==> config.mk <==
export PLATFORM = ihp-sg13g2
export DESIGN_NAME = seq_stream_ctrl
export DESIGN_NICKNAME = d
export VERILOG_FILES = /design/src/rtl/seq_stream_ctrl.sv
export SDC_FILE = /design/constraint.sdc
export NUM_CORES = 1
export LEC_CHECK = 0
export ABC_CLOCK_PERIOD_IN_PS = 2600
export BUFFER_PORTS_ARGS = -buffer_cell sg13g2_buf_4
export CAP_MARGIN = 5
export CORE_ASPECT_RATIO = 0.9
export CORE_MARGIN = 20
export CORE_UTILIZATION = 40
export DETAILED_ROUTE_END_ITERATION = 16
export PLACE_DENSITY = 0.71
export SYNTH_ARGS = -nofsm -noshare
export SYNTH_HDL_FRONTEND = slang
export SYNTH_SLANG_ARGS = --single-unit
==> constraint.sdc <==
create_clock -name Clock -period 2.6 [get_ports Clock]
set_clock_uncertainty 0.15 [all_clocks]
set_input_delay 0.52 -clock Clock [delete_from_list [all_inputs] [get_ports Clock]]
set_output_delay 0.52 -clock Clock [all_outputs]
set_load 0.02 [all_outputs]
==> src/rtl/seq_stream_ctrl.sv <==
// Sequencer that streams a latched bit pattern into an external Moore sequence
// detector, counts the detector's hits and records the index of the first one.
module seq_stream_ctrl (
   input  logic        Clock,
   input  logic        Resetn,
   input  logic        start,
   input  logic        abort,
   input  logic [15:0] pattern,
   input  logic [4:0]  length,
   input  logic        z_in,
   output logic        w_out,
   output logic        det_resetn,
   output logic        busy,
   output logic        done,
   output logic [4:0]  hit_count,
   output logic [4:0]  first_hit,
   output logic [2:0]  state
);

   typedef enum logic [2:0] {
      S_IDLE  = 3'd0,
      S_CLEAR = 3'd1,
      S_RUN   = 3'd2,
      S_DRAIN = 3'd3,
      S_DONE  = 3'd4
   } state_e;

   localparam logic [4:0] NO_HIT = 5'd31;

   state_e      state_q, state_d;
   logic [4:0]  idx_q, idx_d;
   logic [4:0]  len_q, len_d;
   logic [4:0]  hit_q, hit_d;
   logic [4:0]  first_q, first_d;
   logic [15:0] pat_q, pat_d;
   logic [4:0]  len_clamp_s;
   logic        sample_s;

   assign len_clamp_s = (length > 5'd16) ? 5'd16 : length;

   // State and datapath registers
   always_ff @(posedge Clock or negedge Resetn) begin
      if (!Resetn) begin
         state_q <= S_IDLE;
         idx_q   <= 5'd0;
         len_q   <= 5'd0;
         hit_q   <= 5'd0;
         first_q <= NO_HIT;
         pat_q   <= 16'h0000;
      end else begin
         state_q <= state_d;
         idx_q   <= idx_d;
         len_q   <= len_d;
         hit_q   <= hit_d;
         first_q <= first_d;
         pat_q   <= pat_d;
      end
   end

   // Next-state, bit index and hit bookkeeping
   always_comb begin
      state_d  = state_q;
      idx_d    = idx_q;
      len_d    = len_q;
      hit_d    = hit_q;
      first_d  = first_q;
      pat_d    = pat_q;
      sample_s = 1'b0;
      case (state_q)
         S_IDLE: begin
            if (start) begin
               pat_d   = pattern;
               len_d   = len_clamp_s;
               hit_d   = 5'd0;
               first_d = NO_HIT;
               idx_d   = 5'd0;
               state_d = (len_clamp_s == 5'd0) ? S_DONE : S_CLEAR;
            end else begin
               state_d = S_IDLE;
            end
         end
         S_CLEAR: begin
            idx_d   = 5'd0;
            state_d = abort ? S_IDLE : S_RUN;
         end
         S_RUN: begin
            if (abort) begin
               idx_d   = 5'd0;
               state_d = S_IDLE;
            end else begin
               // z_in seen at idx reflects the detector having consumed bit idx-1
               sample_s = (idx_q != 5'd0);
               idx_d    = idx_q + 5'd1;
               state_d  = (idx_q == len_q - 5'd1) ? S_DRAIN : S_RUN;
            end
         end
         S_DRAIN: begin
            if (abort) begin
               idx_d   = 5'd0;
               state_d = S_IDLE;
            end else begin
               sample_s = 1'b1;
               state_d  = S_DONE;
            end
         end
         S_DONE: begin
            idx_d   = 5'd0;
            state_d = S_IDLE;
         end
         default: begin
            idx_d   = 5'd0;
            state_d = S_IDLE;
         end
      endcase

      if (sample_s && z_in) begin
         hit_d = hit_q + 5'd1;
         if (first_q == NO_HIT) begin
            first_d = idx_q - 5'd1;
         end else begin
            first_d = first_q;
         end
      end else begin
         hit_d = hit_d;
      end
   end

   assign w_out      = (state_q == S_RUN) ? pat_q[idx_q[3:0]] : 1'b0;
   assign det_resetn = (state_q != S_CLEAR);
   assign busy       = (state_q == S_CLEAR) || (state_q == S_RUN) || (state_q == S_DRAIN);
   assign done       = (state_q == S_DONE);
   assign hit_count  = hit_q;
   assign first_hit  = first_q;
   assign state      = state_q;

endmodule

==> flow_summary_export.csv <==
group,metric,value,unit
status,outcome,"finished clean",
power_and_ir_drop,irDropWorstVdd,3.01,mV
cells_and_area,area_delta_synth_final,19.1,%
logic_synthesis,synth_nets,230,
clocking,path_clk_slew,0.04,ns
setup_path,r2r_slack,1.00,ns
route,wl,6.39,mm
grt,grt_first_pass_wirelength,10.4,mm
placement,placedCellCount,253,
cells_and_area,stdcell_count,263,
sta,rsz0062_at_grt,"no",
sta,maxSlewHeadroom,0.713,
logic_synthesis,syn_inst,204,
placement,dp_hpwl,5.10,mm
power_and_ir_drop,p_seq_frac,0.592,
die,die-area,0.0189,mm^2
die,nWellTaps,0,
grt,grt_max_degree,9,
clocking,clock_latency,0.23,ns
clocking,cts_buffers,9,
clocking,hold_buffers,0,
setup_path,r2r_end,"pat_q[10]$_DFFE_PN0P_",
placement,port-buffer-count,42,
setup_path,path_class,"flop to output pin",
route,wl_metal4,75,um
clocking,clock_path_buffers,2,
sta,drv_fanout,0,
flow_run,cap_violations,0,
route,first_iter_violations,60,
sta,period_needed,1.96,ns
cells_and_area,fillers,504,
clocking,htreeDepth,3,
setup_path,critPathTopFamily,"buffers and inverters",
sta,slew_violations,0,
setup_path,crit_path_end_kind,"output pin",
power_and_ir_drop,comb_power_share,0.275,
route,avgViaCountPerCell,5.86,
grt,grt_pass1_vias,1691,
sta,timing.hold.ws,0.149,ns
placement,gp_congestion,0.508,
sta,hold_violations,0,
setup_path,crit_buf_inv,2,
cells_and_area,final_cell_mix,"buf_4 (51), dfrbpq_1 (39), mux2_1 (19), o21ai_1 (17), buf_1 (16)",
clocking,cts_tree,"done",
sta,fin_tns_setup,0,ns
route,vias,1542,
power_and_ir_drop,p_int,1.48,mW
clocking,cts.repair.resized,0,
setup_path,cp-start-kind,"flop",
logic_synthesis,yosysSeqAreaShare,0.502,
power_and_ir_drop,clkPwrFrac,0.133,
worst_hold_path,hold_path_end,"first_hit[1]$_DFFE_PN1P_",
power_and_ir_drop,net-switching-power,0.433,mW
setup_path,slowest_delay,0.21,ns
route,ant_nets,0,
setup_path,worstPathMaxFanout,8,
cells_and_area,layout_commonest_cell,"buf_4",
die,start_util,0.428,
sta,worst-slew-pin-transition,0.719,ns
power_and_ir_drop,p_leak,299,nW
setup_path,worstPathRequired,1.93,ns
power_and_ir_drop,pwr_density_cell,421,mW/mm^2
die,die_x,143,um
setup_path,r2r-start,"state[0]$_DFF_PN0_",
grt,overflow,0,
route,wirelength_metal2,3.25,mm
power_and_ir_drop,swShare,0.227,
cells_and_area,drive_gt1_frac,0.240,
cells_and_area,antenna_cells,0,
die,core,0.00889,mm^2
logic_synthesis,synth_cell_types,32,
clocking,cts_setup_buffers,0,
grt,grt_util_all_layers,0.0496,
die,die_y,133,um
route,drc_errors,0,
die,io_pins,43,
cells_and_area,fin_util,0.510,
worst_hold_path,worst_hold_path_type,"flop to flop",
clocking,clockRootBuffer,"buf_4",
sta,fmax,511,MHz
worst_hold_path,hp-start,"first_hit[1]$_DFFE_PN1P_",
logic_synthesis,syn_avg_cell_area,18.7,um^2
cells_and_area,nets,290,
logic_synthesis,yosys_warnings,1,
grt,antenna_found_initial,0,
sta,setup_viol,0,
setup_path,crit_arrival,1.29,ns
logic_synthesis,ys_seq_elements,39,
sta,timing.final.crit_share,0.753,
setup_path,cp_cell_sequence,"buf_1 -> a21oi_1 -> mux4_1 -> nor4_1 -> nand2b_1 -> buf_4",
setup_path,r2r.worst_path.cells,3,
route,firstDrtPassIters,4,
logic_synthesis,synth_area,0.00380,mm^2
die,rows,23,
route,wire_per_inst,24.3,um
route,wl_metal3,3.07,mm
worst_hold_path,holdPathStages,2,
setup_path,slowest_stage,"dfrbpq_1",
clocking,cts.sinks,39,
[worst min-delay path, delay by kind of cell, from the launching register on]
kind             cells  cell delay, ns
flip-flops           1            0.19
AO/OA/AOI/OAI        1            0.04
AND/OR/NAND/NOR      1            0.04
[cell usage after synthesis (all sizes together)]
library cell  instances  area, um^2
nand4                 1        10.9
and3                  1        12.7
nand2b                9        87.1
xnor2                 8         116
nor2b                 7        67.1
xor2                  3        43.5
nand3b                5        63.5
a21oi                 7        63.5
nor3                  8        87.1
nand2                11        79.8
o21ai                17         154
inv                  13        70.8
nor4                  5        54.4
nor2                 15         109
a21o                  3        38.1
or3                   1        12.7
a221oi                1        14.5
dfrbpq               39        1910
nand3                 7        63.5
a22oi                 2        21.7
or4                   1        16.3
and2                  2        18.1
mux4                  3         114
mux2                 22         405
buf                  13         171
[power by group through the flow]
stage | clock [mW] | combinational [mW] | sequential, mW
global placement | 0 | 0.517 | 1.14
finish | 0.254 | 0.524 | 1.13
global route | 0.284 | 0.572 | 1.15
CTS | 0.262 | 0.530 | 1.13
floorplan | 0 | 0.406 | 1.12
detailed placement | 0 | 0.532 | 1.14
[per-layer routing]
| layer | part of all wire | global-route usage |
|---|---|---|
| Metal5 | 0 | 0 |
| Metal4 | 0.012 | 0 |
| Metal2 | 0.51 | 0.114 |
| Metal3 | 0.48 | 0.0869 |
[sequential cells by signal, summed over array words and instances, names as in the netlist]
| register | flops |
|---|---|
| first_hit | 5 |
| state | 3 |
| hit_count | 5 |
| len_q | 5 |
| pat_q | 16 |
| idx_q | 5 |
[per-stage QoR]
stage	power (mW)	instance area, um^2	worst slack [ns]
floorplan	1.53	3800	1.07
global placement	1.66	4400	0.656
detailed placement	1.67	4400	0.658
CTS	1.93	4530	0.611
global route	2.00	4530	0.528
finish	1.91	4530	0.642
[worst max-delay path by stage]
stage	from	to	slack (ns)	cells after the start
6_report	idx_q[0]$_DFFE_PN0P_	w_out	0.64	6
5_1_grt	idx_q[0]$_DFFE_PN0P_	w_out	0.53	6
4_1_cts	idx_q[0]$_DFFE_PN0P_	w_out	0.61	6
3_5_place_dp	start	pat_q[10]$_DFFE_PN0P_	0.66	5
3_3_place_gp	start	pat_q[9]$_DFFE_PN0P_	0.66	5
2_1_floorplan	idx_q[0]$_DFFE_PN0P_	w_out	1.07	6
[area by class of cell]
cell class	count	area, um^2	share of cell area
flip-flops and latches	39	1910	0.422
clock inverters	1	5.44	0.00120
multi-input cells	139	1650	0.365
clock buffers	9	131	0.0288
repair buffers	62	762	0.168
inverters	13	70.8	0.0156
[kinds of logic (layout without fill, tap and decap cells)]
kind of cell	count (synthesis)	count (layout)	synth area share
AO/OA/AOI/OAI	30	30	0.0768
XOR/XNOR	11	11	0.0420
buffers and inverters	26	85	0.0634
flip-flops	39	39	0.502
multiplexers	25	25	0.136
AND/OR/NAND/NOR	73	73	0.179
Power figures use the tool's default switching activity.
